`src/rtl/adder_share_ctrl_pkg.sv`:
```
// Shared types and constants for the adder-sharing controller.
package adder_share_ctrl_pkg;

  typedef enum logic [2:0] {
    ST_CFG,
    ST_IDLE,
    ST_ISSUE,
    ST_WAIT,
    ST_RESP
  } state_t;

  localparam logic [2:0] DES_ADDR_CTRL   = 3'd0;
  localparam logic [2:0] DES_ADDR_OFFSET = 3'd1;

  // Width needed to hold 0..n-1, never less than one bit.
  function automatic int clog2_min1(input int n);
    return (n > 1) ? $clog2(n) : 1;
  endfunction

endpackage

```
`src/rtl/adder_share_ctrl_if.sv`:
```
// Requester-side bus: operand requests in, results out.
// Operand slices are packed 8 bits per requester, slice i = requester i.
interface adder_share_ctrl_if #(
  parameter int NREQ = 2
);
  logic [NREQ-1:0]   req_valid;
  logic [NREQ-1:0]   req_ready;
  logic [8*NREQ-1:0] req_a;
  logic [8*NREQ-1:0] req_b;
  logic [NREQ-1:0]   req_cin;
  logic [NREQ-1:0]   rsp_valid;
  logic [NREQ-1:0]   rsp_ready;
  logic [7:0]        rsp_sum;
  logic              rsp_carry;
  logic              rsp_err;

  // Client side.
  modport master (
    output req_valid, req_a, req_b, req_cin, rsp_ready,
    input  req_ready, rsp_valid, rsp_sum, rsp_carry, rsp_err
  );

  // Controller side.
  modport slave (
    input  req_valid, req_a, req_b, req_cin, rsp_ready,
    output req_ready, rsp_valid, rsp_sum, rsp_carry, rsp_err
  );
endinterface

```
`src/rtl/adder_share_ctrl_rr_arbiter.sv`:
```
// Round-robin grant: first set request bit at or after ptr, wrapping.
module adder_share_ctrl_rr_arbiter #(
  parameter int NREQ = 2,
  parameter int IDXW = 1
) (
  input  logic [NREQ-1:0] req,
  input  logic [IDXW-1:0] ptr,
  output logic [NREQ-1:0] grant,
  output logic [IDXW-1:0] grant_idx,
  output logic            any
);

  logic [NREQ-1:0] scan;
  logic [IDXW:0]   pos;

  // Rotate so ptr lands at bit 0, then take the lowest set bit and map it back.
  always_comb begin
    scan      = NREQ'({req, req} >> ptr);
    pos       = '0;
    grant_idx = '0;
    any       = 1'b0;
    for (int k = 0; k < NREQ; k++) begin
      if (!any && scan[0]) begin
        pos = {1'b0, ptr} + (IDXW+1)'(k);
        if (pos >= (IDXW+1)'(NREQ)) begin
          pos = pos - (IDXW+1)'(NREQ);
        end
        grant_idx = pos[IDXW-1:0];
        any       = 1'b1;
      end
      scan = scan >> 1;
    end
  end

  for (genvar gi = 0; gi < NREQ; gi++) begin : g_grant
    assign grant[gi] = any && (grant_idx == IDXW'(gi));
  end

endmodule

```
`src/rtl/adder_share_ctrl.sv`:
```
// Owns a single 8-bit adder: programs its control register once after reset,
// then serves one round-robin-selected requester at a time, returning the
// sum/carry or a timeout error.
module adder_share_ctrl
  import adder_share_ctrl_pkg::*;
#(
  parameter int         NREQ     = 2,
  parameter logic [7:0] CFG_CTRL = 8'h01,
  parameter int         TIMEOUT  = 16
) (
  input  logic                clk,
  input  logic                reset,
  adder_share_ctrl_if.slave   req_bus,
  output logic                cfg_done,
  output logic                dut_data_val,
  output logic [7:0]          dut_value_a,
  output logic [7:0]          dut_value_b,
  output logic                dut_c_in,
  input  logic                dut_data_ready,
  input  logic [7:0]          dut_sum,
  input  logic                dut_carry,
  output logic                dut_des_req_valid,
  output logic                dut_des_wr_rd,
  output logic [2:0]          dut_des_address,
  output logic [7:0]          dut_des_value
);

  localparam int IDXW = clog2_min1(NREQ);
  localparam int CW   = clog2_min1(TIMEOUT);

  state_t            state_reg;
  logic [IDXW-1:0]   rr_ptr_reg;
  logic [IDXW-1:0]   grant_idx_reg;
  logic [NREQ-1:0]   grant_oh_reg;
  logic [CW-1:0]     cnt_reg;
  logic              data_val_reg;
  logic [7:0]        a_reg;
  logic [7:0]        b_reg;
  logic              cin_reg;
  logic [NREQ-1:0]   rsp_valid_reg;
  logic [7:0]        rsp_sum_reg;
  logic              rsp_carry_reg;
  logic              rsp_err_reg;
  logic              cfg_done_reg;
  logic              des_valid_reg;
  logic              des_wr_reg;
  logic [2:0]        des_addr_reg;
  logic [7:0]        des_value_reg;

  logic [NREQ-1:0]   arb_grant;
  logic [IDXW-1:0]   arb_idx;
  logic              arb_any;

  adder_share_ctrl_rr_arbiter #(
    .NREQ (NREQ),
    .IDXW (IDXW)
  ) u_arb (
    .req       (req_bus.req_valid),
    .ptr       (rr_ptr_reg),
    .grant     (arb_grant),
    .grant_idx (arb_idx),
    .any       (arb_any)
  );

  // Accept is a same-cycle handshake, so req_ready follows the live grant in IDLE.
  assign req_bus.req_ready = (state_reg == ST_IDLE && !reset) ? arb_grant : '0;
  assign req_bus.rsp_valid = rsp_valid_reg;
  assign req_bus.rsp_sum   = rsp_sum_reg;
  assign req_bus.rsp_carry = rsp_carry_reg;
  assign req_bus.rsp_err   = rsp_err_reg;

  assign cfg_done          = cfg_done_reg;
  assign dut_data_val      = data_val_reg;
  assign dut_value_a       = a_reg;
  assign dut_value_b       = b_reg;
  assign dut_c_in          = cin_reg;
  assign dut_des_req_valid = des_valid_reg;
  assign dut_des_wr_rd     = des_wr_reg;
  assign dut_des_address   = des_addr_reg;
  assign dut_des_value     = des_value_reg;

  // Controller FSM. CFG spends one cycle loading the Des write registers and
  // one cycle presenting them, so the write is visible for exactly one cycle
  // and IDLE starts with cfg_done already high.
  always_ff @(posedge clk) begin
    if (reset) begin
      state_reg     <= ST_CFG;
      rr_ptr_reg    <= '0;
      grant_idx_reg <= '0;
      grant_oh_reg  <= '0;
      cnt_reg       <= '0;
      data_val_reg  <= 1'b0;
      a_reg         <= '0;
      b_reg         <= '0;
      cin_reg       <= 1'b0;
      rsp_valid_reg <= '0;
      rsp_sum_reg   <= '0;
      rsp_carry_reg <= 1'b0;
      rsp_err_reg   <= 1'b0;
      cfg_done_reg  <= 1'b0;
      des_valid_reg <= 1'b0;
      des_wr_reg    <= 1'b0;
      des_addr_reg  <= '0;
      des_value_reg <= '0;
    end else begin
      case (state_reg)
        ST_CFG: begin
          if (!des_valid_reg) begin
            des_valid_reg <= 1'b1;
            des_wr_reg    <= 1'b1;
            des_addr_reg  <= DES_ADDR_CTRL;
            des_value_reg <= CFG_CTRL;
          end else begin
            des_valid_reg <= 1'b0;
            des_wr_reg    <= 1'b0;
            des_addr_reg  <= '0;
            des_value_reg <= '0;
            cfg_done_reg  <= 1'b1;
            state_reg     <= ST_IDLE;
          end
        end
        ST_IDLE: begin
          if (arb_any) begin
            grant_idx_reg <= arb_idx;
            grant_oh_reg  <= arb_grant;
            a_reg         <= req_bus.req_a[{arb_idx, 3'b000} +: 8];
            b_reg         <= req_bus.req_b[{arb_idx, 3'b000} +: 8];
            cin_reg       <= req_bus.req_cin[arb_idx];
            data_val_reg  <= 1'b1;
            state_reg     <= ST_ISSUE;
          end
        end
        ST_ISSUE: begin
          data_val_reg <= 1'b0;
          cnt_reg      <= '0;
          state_reg    <= ST_WAIT;
        end
        ST_WAIT: begin
          if (dut_data_ready) begin
            rsp_sum_reg   <= dut_sum;
            rsp_carry_reg <= dut_carry;
            rsp_err_reg   <= 1'b0;
            rsp_valid_reg <= grant_oh_reg;
            state_reg     <= ST_RESP;
          end else if (cnt_reg == CW'(TIMEOUT - 1)) begin
            rsp_sum_reg   <= '0;
            rsp_carry_reg <= 1'b0;
            rsp_err_reg   <= 1'b1;
            rsp_valid_reg <= grant_oh_reg;
            state_reg     <= ST_RESP;
          end else begin
            cnt_reg <= cnt_reg + CW'(1);
          end
        end
        ST_RESP: begin
          // Only the winner's rsp_ready retires the response.
          if (|(req_bus.rsp_ready & grant_oh_reg)) begin
            rsp_valid_reg <= '0;
            rsp_sum_reg   <= '0;
            rsp_carry_reg <= 1'b0;
            rsp_err_reg   <= 1'b0;
            if (grant_idx_reg == IDXW'(NREQ - 1)) begin
              rr_ptr_reg <= '0;
            end else begin
              rr_ptr_reg <= grant_idx_reg + IDXW'(1);
            end
            state_reg <= ST_IDLE;
          end
        end
        default: state_reg <= ST_CFG;
      endcase
    end
  end

endmodule

```
`src/flat_wrapper.sv`:
```
// flat-port wrapper written by rule: the top's interface ports become plain ports
module adder_share_ctrl_flat import adder_share_ctrl_pkg::*;
#(
  parameter int         NREQ     = 2,
  parameter logic [7:0] CFG_CTRL = 8'h01,
  parameter int         TIMEOUT  = 16
)
  (clk, reset, cfg_done, dut_data_val, dut_value_a, dut_value_b, dut_c_in, dut_data_ready, dut_sum, dut_carry, dut_des_req_valid, dut_des_wr_rd, dut_des_address, dut_des_value, req_bus_req_valid, req_bus_req_a, req_bus_req_b, req_bus_req_cin, req_bus_rsp_ready, req_bus_req_ready, req_bus_rsp_valid, req_bus_rsp_sum, req_bus_rsp_carry, req_bus_rsp_err);
  adder_share_ctrl_if #(.NREQ(NREQ)) req_bus_i ();
  input  logic clk;
  input  logic reset;
  output logic cfg_done;
  output logic dut_data_val;
  output logic [7:0] dut_value_a;
  output logic [7:0] dut_value_b;
  output logic dut_c_in;
  input  logic dut_data_ready;
  input  logic [7:0] dut_sum;
  input  logic dut_carry;
  output logic dut_des_req_valid;
  output logic dut_des_wr_rd;
  output logic [2:0] dut_des_address;
  output logic [7:0] dut_des_value;
  input wire logic [$bits(req_bus_i.req_valid)-1:0] req_bus_req_valid;
  input wire logic [$bits(req_bus_i.req_a)-1:0] req_bus_req_a;
  input wire logic [$bits(req_bus_i.req_b)-1:0] req_bus_req_b;
  input wire logic [$bits(req_bus_i.req_cin)-1:0] req_bus_req_cin;
  input wire logic [$bits(req_bus_i.rsp_ready)-1:0] req_bus_rsp_ready;
  output wire logic [$bits(req_bus_i.req_ready)-1:0] req_bus_req_ready;
  output wire logic [$bits(req_bus_i.rsp_valid)-1:0] req_bus_rsp_valid;
  output wire logic [$bits(req_bus_i.rsp_sum)-1:0] req_bus_rsp_sum;
  output wire logic [$bits(req_bus_i.rsp_carry)-1:0] req_bus_rsp_carry;
  output wire logic [$bits(req_bus_i.rsp_err)-1:0] req_bus_rsp_err;
  assign req_bus_i.req_valid = req_bus_req_valid;
  assign req_bus_i.req_a = req_bus_req_a;
  assign req_bus_i.req_b = req_bus_req_b;
  assign req_bus_i.req_cin = req_bus_req_cin;
  assign req_bus_i.rsp_ready = req_bus_rsp_ready;
  assign req_bus_req_ready = req_bus_i.req_ready;
  assign req_bus_rsp_valid = req_bus_i.rsp_valid;
  assign req_bus_rsp_sum = req_bus_i.rsp_sum;
  assign req_bus_rsp_carry = req_bus_i.rsp_carry;
  assign req_bus_rsp_err = req_bus_i.rsp_err;
  adder_share_ctrl #(.NREQ(NREQ), .CFG_CTRL(CFG_CTRL), .TIMEOUT(TIMEOUT)) u_core (.clk(clk), .reset(reset), .req_bus(req_bus_i), .cfg_done(cfg_done), .dut_data_val(dut_data_val), .dut_value_a(dut_value_a), .dut_value_b(dut_value_b), .dut_c_in(dut_c_in), .dut_data_ready(dut_data_ready), .dut_sum(dut_sum), .dut_carry(dut_carry), .dut_des_req_valid(dut_des_req_valid), .dut_des_wr_rd(dut_des_wr_rd), .dut_des_address(dut_des_address), .dut_des_value(dut_des_value));
endmodule
```
`config.mk`:
```
export PLATFORM = asap7
export DESIGN_NAME = adder_share_ctrl_flat
export DESIGN_NICKNAME = d
export VERILOG_FILES = /design/src/rtl/adder_share_ctrl_pkg.sv /design/src/rtl/adder_share_ctrl_if.sv /design/src/rtl/adder_share_ctrl_rr_arbiter.sv /design/src/rtl/adder_share_ctrl.sv /design/src/flat_wrapper.sv
export SDC_FILE = /design/constraint.sdc
export NUM_CORES = 1
export LEC_CHECK = 0
export CAP_MARGIN = 10
export CORE_MARGIN = 1.5
export CORE_UTILIZATION = 65
export CORNER = BC
export DETAILED_ROUTE_END_ITERATION = 12
export DONT_BUFFER_PORTS = 1
export GPL_TIMING_DRIVEN = 0
export PLACE_DENSITY = 0.93
export SLEW_MARGIN = 20
export SYNTH_ARGS = -nofsm -noshare
export SYNTH_HDL_FRONTEND = slang
export SYNTH_HIERARCHICAL = 1
export SYNTH_MINIMUM_KEEP_SIZE = 0
export SYNTH_SLANG_ARGS = --single-unit
```
`constraint.sdc`:
```
# times in ps, capacitances in fF
create_clock -name clk -period 476 [get_ports clk]
set_input_delay 0 -clock clk [delete_from_list [all_inputs] [get_ports clk]]
set_output_delay 0 -clock clk [all_outputs]
set_load 3 [all_outputs]
```
# Yosys cells after proc, flatten, opt, wreduce, memory -nomap -nowiden
# Index checks and enable logic that the tools add are counted.
[op_classes] mux=38 n_bitwise=2 n_lt_le_gt_ge=3 add_sub_neg=5 shift=3 n_mul=0 eq_ne=11 n_div=0 n_reduce_logical=18
[op_table] operator="indexed part select 16 x 5 -> 8 bit" count=2
[op_table] operator="2-to-1 mux 8 bit" count=3
[op_table] operator="2-to-1 mux 1 bit" count=17
[op_table] operator="one-hot mux 8 bit (2 select lines)" count=1
[op_table] operator="2-to-1 mux 3 bit" count=5
[op_table] operator="one-hot mux 3 bit (5 select lines)" count=1
[op_table] operator="2-to-1 mux 2 bit" count=4
[op_table] operator="2-to-1 mux 4 bit" count=2
[op_table] operator="one-hot mux 4 bit (2 select lines)" count=1
[op_table] operator="AND reduction 2 bit" count=4
[op_table] operator="== test 3 x 2 -> 1 bit (second input constant)" count=2
[op_table] operator="!= test 2 bit (second input constant)" count=3
[op_table] operator="one-hot mux 1 bit (2 select lines)" count=3
[op_table] operator="AND reduction 3 bit" count=2
[op_table] operator="nonzero test 2 bit" count=3
[op_table] operator="adder 4 x 1 -> 4 bit (second input constant)" count=1
[op_table] operator="== test 4 bit (second input constant)" count=1
[op_table] operator="logical AND 1 bit" count=4
[op_table] operator="!= test 2 x 1 -> 1 bit (second input constant)" count=2
[op_table] operator="one-hot mux 2 bit (2 select lines)" count=1
[op_table] operator="AND reduction 4 bit" count=1
[op_table] operator="right shift 4 x 1 -> 2 bit" count=1
[op_table] operator="== test 3 x 1 -> 1 bit (second input constant)" count=1
[op_table] operator="== test 3 bit (second input constant)" count=1
[op_table] operator="12 further kinds" count=14
[word_totals] n_memories=0 mem_bits_rw=0 elab_cells=96 latch_bits=0 rom_bits=0 out_inout_bits=46 regBits=51

# Logic depth before layout (Yosys ltp)
# Gate-level depths: netlist of run 1.
[logic_depth] ltp_word=8 depth_mapped=7

# Modules after synthesis
# The synthesis of run 1 kept the hierarchy.
[modules_own_cells] mod="adder_share_ctrl" instances=1 area_per_inst_um2=34.103 cells_each=282
[modules_own_cells] mod="adder_share_ctrl_rr_arbiter" instances=1 area_per_inst_um2=0.467 cells_each=5

# Worst setup path before layout of run 1
# No wires, ideal clock.
[synth_timing] path_type="flip-flop to flip-flop" from="register u_core.cnt_reg[0]" to="register u_core.rsp_valid_reg[0] (netlist: u_core/req_bus.rsp_valid[0])" stages_incl_launch_ff=8 t_arrival_ps=170.0 setup_ps=15.4 slack_ps=290.6 required_ps=460.6 cell_sequence="DFFHQNx1 > BUFx6f > OR4x1 > NAND2x2 > AOI22x1 > BUFx6f > OR4x1 > NAND2x2"
[synth_via] elab_chain_cells=3
[synth_lines] element="from (decl)" line="adder_share_ctrl.sv:35" source="logic [CW-1:0] cnt_reg;"
[synth_lines] element="from (signal assigned)" line="adder_share_ctrl.sv:152" source="cnt_reg <= cnt_reg + CW'(1);"
[synth_lines] element="== test 4 bit" line="adder_share_ctrl.sv:145" source="end else if (cnt_reg == CW'(TIMEOUT - 1)) begin"
[synth_lines] element="!= test 3 x 2 -> 1 bit (no line)"
[synth_lines] element="AND reduction 3 bit (no line)"
[synth_lines] element="to (signal assigned)" line="adder_share_ctrl.sv:143" source="rsp_valid_reg <= grant_oh_reg;"
[synth_lines] element="to (signal assigned)" line="adder_share_ctrl.sv:149" source="rsp_valid_reg <= grant_oh_reg;"
[synth_lines] element="to (decl)" line="adder_share_ctrl.sv:40" source="logic [NREQ-1:0] rsp_valid_reg;"
# Every way passes these cells.
# A chain may end at the register's enable or synchronous reset.

# Final worst setup path of run 1
[layout_timing] from="register u_core.rr_ptr_reg" to="register u_core.b_reg[1] (netlist: u_core/dut_value_b[1])"
[layout_via] elab_chain_cells=6 word_cells_on_any_way=16 cone_classes="add/sub: 3; order compare: 2; shift: 2; mux: 6; reduce/logical: 3"
[layout_lines] element="from (decl)" line="adder_share_ctrl.sv:32" source="logic [IDXW-1:0] rr_ptr_reg;"
[layout_lines] element="from (signal assigned)" line="adder_share_ctrl.sv:165" source="rr_ptr_reg <= grant_idx_reg + IDXW'(1);"
[layout_lines] element="parallel branches: the longest is 4 deep, another holds adder 1 x 1 -> 2 bit"
[layout_lines] element="2-to-1 mux 1 bit *" line="adder_share_ctrl_rr_arbiter.sv:23" source="if (!any && scan[0]) begin"
[layout_lines] element="named net u_core.arb_idx" line="adder_share_ctrl.sv:51" source="logic [IDXW-1:0] arb_idx;"
[layout_lines] element="indexed part select 16 x 5 -> 8 bit *" line="adder_share_ctrl.sv:127" source="b_reg <= req_bus.req_b[{arb_idx, 3'b000} +: 8];"
[layout_lines] element="to (signal assigned)" line="adder_share_ctrl.sv:127"
[layout_lines] element="to (decl)" line="adder_share_ctrl.sv:38" source="logic [7:0] b_reg;"
# Mark *: on every way through the listed nets, which the timed path passes.

==> flow_metrics.py, run 1 <==
metrics = {
    "run_status": {
        "outcome": "finished, final reports clean",
    },
    "drt": {
        "drcViolationCount": 0,
        "dr_wl_m3_um": 610,
        "post_drt_wl_per_cell_um": 2.552,
        "drtIter0Drc": 75,
        "drt-pass1-iter-count": 4,
        "viasPerCell": 7.255,
        "wl_m4_um": 181,
        "m2_length_um": 348,
        "vias": 3497,
        "postRouteAntennaNets": 0,
        "routed_wl_um": 1230,
    },
    "critical_path": {
        "end_kind": "flip-flop",
        "path_cells": "INVx1 > OA21x2 > BUFx2 > BUFx2 > NAND2x1 > BUFx2 > OA211x2 > BUFx2 > AOI211x1 > BUFx2",
        "slowest_stage": "DFFHQNx1",
        "cp_max_fo": 10,
        "path_class": "flip-flop to flip-flop",
        "reg2reg_depth": 10,
        "rr_endpoint": "u_core/dut_value_b[1]",
        "reg2reg_slack_ps": 243,
        "r2r-start": "u_core/rr_ptr_reg",
        "cpPeakStageDelay_ps": 40,
        "arrival_ps": 270,
        "cp.required_ps": 514,
        "start_kind": "flip-flop",
        "path_common_cell": "BUFx2",
    },
    "yosys": {
        "synth_compound_area_frac": 0.2754,
        "synth_area_leaders": "DFFHQNx1 (36%), AOI211x1 (8.6%), OA211x2 (8.1%)",
        "syn_area_um2": 34.57,
        "ys_seq_area_frac": 0.3627,
        "ys_types": 31,
        "synth_comb_area_leader": "compound AO/OA/AOI/OAI gates",
        "synth_area_per_cell_um2": 0.1204,
        "synthAdderAreaFrac": 0,
        "synth_xor_area_frac": 0,
        "synth_cells": 287,
        "synth_top_cell_area_share": 0.3627,
        "yosys_register_bits": 43,
        "yosysWarnings": 34,
        "yosys.area.top_type": "DFFHQNx1",
        "synth_simple_gate_area_frac": 0.2117,
    },
    "sta": {
        "slew_violations": 0,
        "finalSetupViolations": 0,
        "clock.fmax_ghz": 4.301,
        "max-slew-margin-rel": 0.8394,
        "rsz0062_at_grt": "no",
        "final_min_period_over_clock_period": 0.4885,
        "tns_ps": 0,
        "worst_slew_pin_slew_ps": 51.39,
        "period_minus_slack_ps": 232.5,
        "hold_viol_final": 0,
        "clock_skew_ps": 4.939,
    },
    "clocking": {
        "cts_tree": "built",
        "numCtsBuffers": 5,
        "clock_sinks": 43,
        "root_buffer": "BUFx2",
        "clk_latency_ps": 42,
        "cts_setup_buffers": 0,
        "htreeDepth": 2,
        "cts_resized": 0,
        "path_clk_slew_ps": 34,
        "clockBufferDepth": 2,
    },
    "floorplanning": {
        "dieArea_um2": 105.9,
        "core_um2": 50.80,
        "start_util": 0.6805,
        "ios": 96,
        "rows": 26,
        "die_w_um": 10.29,
        "die_h_um": 10.29,
    },
    "hold_path": {
        "hold_depth": 5,
        "holdPathEnd": "u_core/req_bus.rsp_sum[0]",
        "worstHoldPathType": "primary input to flip-flop",
        "hold_start": "dut_sum[0]",
    },
    "run": {
        "maxCapViolations": 0,
    },
    "finish": {
        "areaGrowthSynthToFinish_pct": 35.30,
        "finalNonFillerCells": 482,
        "fin_nets": 479,
        "num_antenna_cells": 0,
        "multi_input_area_um2": 16.84,
        "seqCellArea_um2": 12.54,
        "fill_cells": 129,
        "drive_above_1_share": 0.5023,
        "final_core_util": 0.9208,
    },
    "global_routing": {
        "grt-ovfl-total": 0,
        "grt_max_degree": 14,
        "grt_pass1_vias": 3055,
        "grt_util_all_layers": 0.1166,
        "grt_pass1_wl_um": 1587,
    },
    "power_and_ir_drop": {
        "p_leak_nw": 29.23,
        "peakVddDrop_mv": 3.146,
        "power_mw": 0.5822,
        "powerDensity_nw_per_um2": 12450,
    },
    "placed_design": {
        "dp.cells": 348,
        "port_buffers": 0,
        "gp_congestion": 0.5215,
        "dp_hpwl_um": 544.1,
    },
}
## worst max-delay path, delay by kind of cell (launching register included)
kind	cells	cell delay, ps
flops	1	40
compound gates	3	57
buf+inv	6	117
simple gates	1	9
## synthesized netlist by cell type
| cell type | n |
|---|---|
| AND2x2 | 1 |
| AND3x1 | 10 |
| AND3x4 | 1 |
| AND4x1 | 1 |
| AND4x2 | 1 |
| AND5x1 | 2 |
| AO211x2 | 1 |
| AO21x1 | 6 |
| AO21x2 | 8 |
| AO22x2 | 2 |
| AOI211x1 | 17 |
| AOI21x1 | 9 |
| AOI22x1 | 2 |
| BUFx2 | 26 |
| BUFx3 | 3 |
| BUFx6f | 2 |
| DFFHQNx1 | 43 |
| INVx1 | 59 |
| INVx2 | 2 |
| NAND2x1 | 26 |
| NAND2x2 | 3 |
| NOR2x1 | 13 |
| NOR2x2 | 1 |
| OA211x2 | 24 |
| OA21x2 | 3 |
| OAI21x1 | 2 |
| OR2x2 | 3 |
| OR2x4 | 1 |
| OR3x1 | 7 |
| OR4x1 | 7 |
| TIELOx1 | 1 |
## per-layer routing
layer | part of all wire | vias up | global-route usage
M1 | - | 1203 | -
M2 | 0.28 | 1763 | 0.2076
M3 | 0.50 | 442 | 0.2525
M4 | 0.15 | 89 | 0.06622
M5 | 0.073 | 0 | 0.03808
M6 | 0 | 0 | 0
M7 | 0 | - | 0
## cells in the final DEF, fill, tap and decap left out, types with 3 or more instances in the layout
master / instances
OR4x1: 7
AO21x1: 6
BUFx3: 3
NAND2x1: 26
OR2x2: 3
BUFx2: 158
NAND2x2: 3
OA211x2: 24
INVx1: 59
DFFHQNx1: 43
NOR2x1: 13
AND3x1: 10
OA21x2: 3
TIELOx1: 10
OR3x1: 7
AOI21x1: 9
AOI211x1: 17
AO21x2: 8
## cell type report
type	count	share of cell area
Clock buffer	8	0.02369
Timing Repair Buffer	126	0.1964
Tap cell	52	0.03242
Tie cell	10	0.009352
Inverter	61	0.05767
Multi-Input combinational cell	151	0.3600
Sequential cell	43	0.2681
Buffer	31	0.05237
## how the worst max path moves through the flow
stage,startpoint,to,slack [ps],cells past startpoint
after global routing,u_core/state_reg[2],u_core/dut_value_b[5],241,7
after CTS,u_core/rr_ptr_reg,u_core/dut_value_b[2],256,10
after global placement,u_core/cnt_reg[0],u_core/req_bus.rsp_valid[0],285,7
after floorplan,u_core/cnt_reg[0],u_core/req_bus.rsp_valid[0],291,7
after detailed placement,u_core/state_reg[2],u_core/grant_idx_reg,284,6
final,u_core/rr_ptr_reg,u_core/dut_value_b[1],243,10
## cells by family after synthesis
family / after synthesis
buf+inv: 92
simple gates: 77
compound gates: 74
flops: 43
other cells: 1
## what timing repair did
item / CTS / global route
hold endpoints to repair: 40 / 23
hold buffers: 103 / 23
endpoints found under the setup margin: 0 / 0
## stage by stage
stage                     hold WS (ps)  area [um^2]  setup WS [ps]
after floorplan                  4.791        34.96          290.6
after global placement           5.696        36.48          284.9
after detailed placement         5.650        36.48          283.5
after CTS                       -13.48        45.10          255.5
after global routing           -0.8839        46.77          241.0
final                           0.2758        46.77          243.5
## power by group
group	internal (mW)	switching, mW	total (mW)
clock	0.0592	0.0496	0.109
sequential	0.189	0.0244	0.214
combinational	0.108	0.152	0.260
total	0.356	0.226	0.582
No activity file was read; power rests on OpenSTA's default activity.
==> run 2, diff against run 1 <==
--- a/config.mk
+++ b/config.mk
@@ -7,12 +7,12 @@
 export LEC_CHECK = 0
 export CAP_MARGIN = 10
 export CORE_MARGIN = 1.5
-export CORE_UTILIZATION = 65
+export CORE_UTILIZATION = 63
 export CORNER = BC
 export DETAILED_ROUTE_END_ITERATION = 12
 export DONT_BUFFER_PORTS = 1
 export GPL_TIMING_DRIVEN = 0
-export PLACE_DENSITY = 0.93
+export PLACE_DENSITY = 0.9
 export SLEW_MARGIN = 20
 export SYNTH_ARGS = -nofsm -noshare
 export SYNTH_HDL_FRONTEND = slang
==> constraint.sdc (replaced) <==
# times in ps, capacitances in fF
create_clock -name clk -period 220 [get_ports clk]
set_input_delay 0 -clock clk [delete_from_list [all_inputs] [get_ports clk]]
set_output_delay 0 -clock clk [all_outputs]
set_load 3 [all_outputs]
==> flow_metrics.py, run 2 (synthesized netlist as in run 1, its figures left out) <==
metrics = {
    "power_and_ir_drop": {
        "p_leak_nw": 28.18,
        "powerDensity_nw_per_um2": 25040,
        "peakVddDrop_mv": 7.542,
    },
    "critical_path": {
        "r2r-start": "u_core/cnt_reg[0]",
        "path_class": "flip-flop to flip-flop",
        "start_kind": "flip-flop",
        "end_kind": "flip-flop",
        "critPathTopFamily": "simple AND/OR/NAND/NOR gates",
        "cpPeakStageDelay_ps": 41,
        "cp-startpoint": "u_core/cnt_reg[0]",
        "arrival_ps": 246,
        "worst-path-buf-inv": 4,
        "cp.depth": 9,
        "endpoint": "u_core/req_bus.rsp_sum[6]",
        "reg2reg_slack_ps": 6,
        "reg2reg_depth": 9,
        "slowest_stage": "DFFHQNx1",
        "cp_max_fo": 10,
        "path_cells": "BUFx6f > OR4x1 > NAND2x2 > AO22x2 > BUFx3 > AND3x1 > BUFx2 > AO21x2 > BUFx2",
        "path_common_cell": "BUFx2",
        "rr_endpoint": "u_core/req_bus.rsp_sum[6]",
        "cp.required_ps": 252,
    },
    "drt": {
        "viasPerCell": 6.810,
        "vias": 3194,
        "drt-pass1-iter-count": 4,
        "dr_wl_m3_um": 498,
        "drtIter0Drc": 79,
        "routed_wl_um": 1022,
        "post_drt_wl_per_cell_um": 2.179,
        "top_layer_used": "M5",
        "postRouteAntennaNets": 0,
        "drcViolationCount": 0,
        "wl_m4_um": 154,
        "m2_length_um": 308,
    },
    "floorplanning": {
        "die_h_um": 10.41,
        "ios": 96,
        "dieArea_um2": 108.3,
        "rows": 26,
        "die_w_um": 10.41,
        "start_util": 0.6705,
        "core_um2": 51.55,
    },
    "finish": {
        "final_core_util": 0.8795,
        "areaGrowthSynthToFinish_pct": 31.17,
        "final_common_cell": "BUFx2",
        "drive_above_1_share": 0.4892,
        "final_cell_mix": "BUFx2 (144), INVx1 (59), DFFHQNx1 (43)",
        "fin_nets": 467,
        "num_antenna_cells": 0,
        "design_area_um2": 45.34,
        "fill_cells": 157,
    },
    "sta": {
        "hold_viol_final": 2,
        "holdWs_ps": -0.6818,
        "clock.fmax_ghz": 4.671,
        "finalSetupViolations": 0,
        "period_minus_slack_ps": 214.1,
        "rsz0062_at_grt": "no",
        "worst_slew_pin_slew_ps": 45.13,
        "final_min_period_over_clock_period": 0.9732,
        "tns_ps": 0,
        "max-slew-margin-rel": 0.8590,
        "slew_violations": 0,
        "clock_skew_ps": 4.820,
    },
    "clocking": {
        "clockBufferDepth": 2,
        "htreeDepth": 2,
        "cts_tree": "built",
        "clock_sinks": 43,
        "clk_latency_ps": 41,
        "path_clk_slew_ps": 28,
        "root_buffer": "BUFx2",
        "numCtsBuffers": 5,
    },
    "global_routing": {
        "grt-ovfl-total": 0,
        "grt_pass1_vias": 2948,
        "grt_max_degree": 13,
        "grt_pass1_wl_um": 1443,
        "grt_util_all_layers": 0.1027,
    },
    "run": {
        "maxCapViolations": 0,
    },
    "placed_design": {
        "dp_hpwl_um": 556.7,
        "port_buffers": 0,
        "gp_congestion": 0.5302,
        "dpl-instance-area_um2": 36.48,
    },
    "run_status": {
        "failed_checks": "negative hold slack",
        "outcome": "finished, violations left",
    },
    "hold_path": {
        "worstHoldPathType": "primary input to flip-flop",
    },
}
-- run 2: metal layers --
layer	vias up	GRT usage
M7	-	0
M6	0	0
M5	0	0.03910
M4	62	0.04445
M3	353	0.2185
M2	1601	0.1960
M1	1178	-
-- run 2: tightest hold or removal path, stage by stage --
cell and delay (ps):
NAND2x1 4, OA211x2 16, BUFx2 13, AOI211x1 6, BUFx2 13
-- run 2: worst min path at each step --
stage                                  from                endpoint  slack [ps]  depth (start not counted)
final                     req_bus_req_b[15]   u_core/dut_value_b[7]        -0.7                          5
after global routing       req_bus_req_b[8]   u_core/dut_value_b[0]        -0.7                          5
after CTS                 req_bus_req_a[12]   u_core/dut_value_a[4]         -15                          4
after detailed placement              reset  u_core/req_bus.rsp_err           6                          2
after global placement                reset  u_core/req_bus.rsp_err           6                          2
after floorplan                       reset  u_core/req_bus.rsp_err           5                          2
-- run 2: per-stage QoR --
stage          total power, mW  hold WS [ps]  instances  worst slack [ps]
2_1_floorplan           0.8523         4.791        296             34.62
3_3_place_gp            0.8867         5.704        348             28.38
3_5_place_dp            0.8933         5.622        348             25.26
4_1_cts                  1.096        -14.61        456             4.924
5_1_grt                  1.160       -0.7135        469             2.896
6_report                 1.136       -0.6818        469             5.897
-- run 2: cell type report --
type                            count  area, um^2  area share
Multi-Input combinational cell    151       16.85      0.3717
Sequential cell                    43       12.54      0.2765
Timing Repair Buffer              114       8.325      0.1836
Inverter                           61       2.697     0.05949
Buffer                             31       2.464     0.05434
Tap cell                           52       1.516     0.03344
Clock buffer                        6      0.4374    0.009646
Tie cell                           10      0.4374    0.009646
Clock inverter                      1     0.07290    0.001608
-- run 2: power breakdown --
group          switching, mW  internal, mW  leakage, nW
combinational          0.312         0.231         20.8
sequential            0.0469         0.409         7.04
clock                 0.0967        0.0393        0.310
total                  0.456         0.680         28.2
-- run 2: repair_timing --
item                       in CTS  in global routing
hold endpoints to repair       41                  9
hold buffers                  101                 12
setup buffers                   0                  1
setup endpoints to repair       0                  8
gates resized for setup         0                  2
==> run 3, diff against run 2 <==
--- a/config.mk
+++ b/config.mk
@@ -5,6 +5,7 @@
 export SDC_FILE = /design/constraint.sdc
 export NUM_CORES = 1
 export LEC_CHECK = 0
+export ABC_AREA = 1
 export CAP_MARGIN = 10
 export CORE_MARGIN = 1.5
 export CORE_UTILIZATION = 63
==> flow_metrics.py, run 3 <==
metrics = {
    "yosys": {
        "ys_types": 30,
        "synth_cells": 309,
        "ys_seq_area_frac": 0.3362,
        "synth_top_cell_area_share": 0.3362,
        "async_flop_share": 0,
        "synth_most_common_cell": "INVx1",
        "synth.top_cells.by_count": "INVx1 (48), DFFHQNx1 (43), OA21x2 (38), AO21x1 (21), BUFx2 (21)",
        "synth_area_leaders": "DFFHQNx1 (34%), OA21x2 (10%), AOI21x1 (6.3%)",
        "yosys.area.top_type": "DFFHQNx1",
        "synth_area_per_cell_um2": 0.1207,
        "syn_area_um2": 37.30,
        "yosys_register_bits": 43,
        "ys.flop_type": "DFFHQNx1",
        "yosysWarnings": 34,
    },
    "sta": {
        "hold_viol_final": 0,
        "tns_ps": 0,
        "rsz0062_at_grt": "no",
        "final_min_period_over_clock_period": 0.9582,
        "holdWs_ps": 3.232,
        "finalSetupViolations": 0,
        "max-slew-margin-rel": 0.8218,
        "period_minus_slack_ps": 210.8,
        "clock_skew_ps": 3.844,
        "clock.fmax_ghz": 4.744,
        "fin_ws_ps": 9.206,
        "worst_slew_pin_slew_ps": 57.03,
        "slew_violations": 0,
    },
    "floorplanning": {
        "die_h_um": 10.69,
        "dieArea_um2": 114.4,
        "start_util": 0.6434,
        "die_w_um": 10.69,
        "core_um2": 57.97,
        "rows": 28,
        "ios": 96,
    },
    "finish": {
        "final_cell_mix": "BUFx2 (101), INVx1 (47), DFFHQNx1 (43)",
        "areaGrowthSynthToFinish_pct": 22.91,
        "num_antenna_cells": 0,
        "design_area_um2": 45.84,
        "final_core_util": 0.7907,
        "fin_nets": 449,
        "drive_above_1_share": 0.4650,
        "final_common_cell": "BUFx2",
        "finalNonFillerCells": 456,
        "fill_cells": 242,
    },
    "placed_design": {
        "port_buffers": 0,
        "preCtsSetupSlack_ps": 13.61,
        "dp.cells": 374,
        "dpl-instance-area_um2": 39.32,
        "gp_congestion": 0.5201,
        "dp_hpwl_um": 562.6,
    },
    "global_routing": {
        "grt_pass1_vias": 2869,
        "grt_max_degree": 14,
        "grt_util_all_layers": 0.09440,
        "grt-ovfl-total": 0,
        "grt_pass1_wl_um": 1365,
    },
    "power_and_ir_drop": {
        "p_leak_nw": 29.73,
        "power_mw": 1.178,
        "peakVddDrop_mv": 5.562,
        "powerDensity_nw_per_um2": 25700,
    },
    "critical_path": {
        "path_class": "flip-flop to flip-flop",
        "cp.required_ps": 253,
        "cpPeakStageDelay_ps": 45,
        "r2r-start": "u_core/rr_ptr_reg",
        "critPathTopFamily": "buffers and inverters",
        "worst-path-buf-inv": 6,
        "cp_max_fo": 10,
        "path_common_cell": "BUFx2",
        "cp-startpoint": "u_core/rr_ptr_reg",
        "start_kind": "flip-flop",
        "arrival_ps": 244,
        "end_kind": "flip-flop",
        "path_cells": "INVx1 > INVx1 > AOI21x1 > BUFx2 > INVx2 > BUFx2 > AO21x1 > BUFx2 > OA21x2 > OA21x2",
        "slowest_stage": "DFFHQNx1",
    },
    "clocking": {
        "clk_latency_ps": 40,
        "htreeDepth": 2,
        "root_buffer": "BUFx2",
        "path_clk_slew_ps": 30,
        "clockBufferDepth": 2,
        "clock_sinks": 43,
        "numCtsBuffers": 5,
        "cts_tree": "built",
    },
    "drt": {
        "wl_m4_um": 115,
        "routed_wl_um": 852,
        "vias": 2864,
        "viasPerCell": 6.281,
        "drcViolationCount": 0,
        "dr_wl_m3_um": 420,
        "m2_length_um": 270,
        "drt-pass1-iter-count": 4,
        "drtIter0Drc": 65,
        "postRouteAntennaNets": 0,
        "post_drt_wl_per_cell_um": 1.868,
    },
    "run": {
        "maxCapViolations": 0,
    },
    "run_status": {
        "outcome": "finished, final reports clean",
    },
    "hold_path": {
        "hold_start": "reset",
        "worstHoldPathType": "primary input to flip-flop",
    },
}
==> run 3: cell type report <==
class                           count  area (um^2)  area share
Buffer                             30        2.872     0.06266
Clock buffer                        8        1.108     0.02417
Inverter                           54        2.552     0.05566
Multi-Input combinational cell    181        19.30      0.4211
Sequential cell                    43        12.54      0.2735
Tap cell                           56        1.633     0.03562
Tie cell                           10       0.4374    0.009542
Timing Repair Buffer               74        5.395      0.1177
==> run 3: final timing paths <==
kind	to	slack, ps	cells after the start
setup / recovery	u_core/dut_value_b[3]	9	10
hold / removal	u_core/state_reg[0]	3	4
setup reg to reg	u_core/dut_value_b[3]	9	10
hold reg to reg	u_core/cnt_reg[3]	37	1
==> run 3: logic make-up after synthesis <==
family	share of synthesized area
buffers and inverters	0.1450
AO/OA/AOI/OAI	0.2823
other	0.001173
AND/OR/NAND/NOR	0.2353
flip-flops	0.3362
==> run 3: repair_timing <==
action / CTS / global route
endpoints found under the hold margin: 39 / 0
setup endpoints to repair: 0 / 6
setup buffers: 0 / 0
hold buffers: 74 / 0
gates resized for setup: 0 / 1
==> run 3: worst register-to-register path, delay by kind of cell, from the launching register on <==
family          cells  stage delay, ps
buf+inv             6             102
compound gates      4              57
flops               1              45
==> run 3: power by group <==
group | total (mW) | leakage (nW) | internal (mW) | switching [mW]
logic | 0.512 | 21.7 | 0.211 | 0.302
clock network | 0.227 | 0.946 | 0.128 | 0.0992
registers | 0.439 | 7.04 | 0.408 | 0.0303
==> run 3: layer usage <==
| metal | up-vias | GRT usage | share of wire |
|---|---|---|---|
| M7 | - | 0 | 0 |
| M6 | 0 | 0 | 0 |
| M5 | 0 | 0.03268 | 0.053 |
| M4 | 45 | 0.04627 | 0.13 |
| M3 | 235 | 0.2047 | 0.49 |
| M2 | 1433 | 0.1735 | 0.32 |
| M1 | 1151 | - | - |
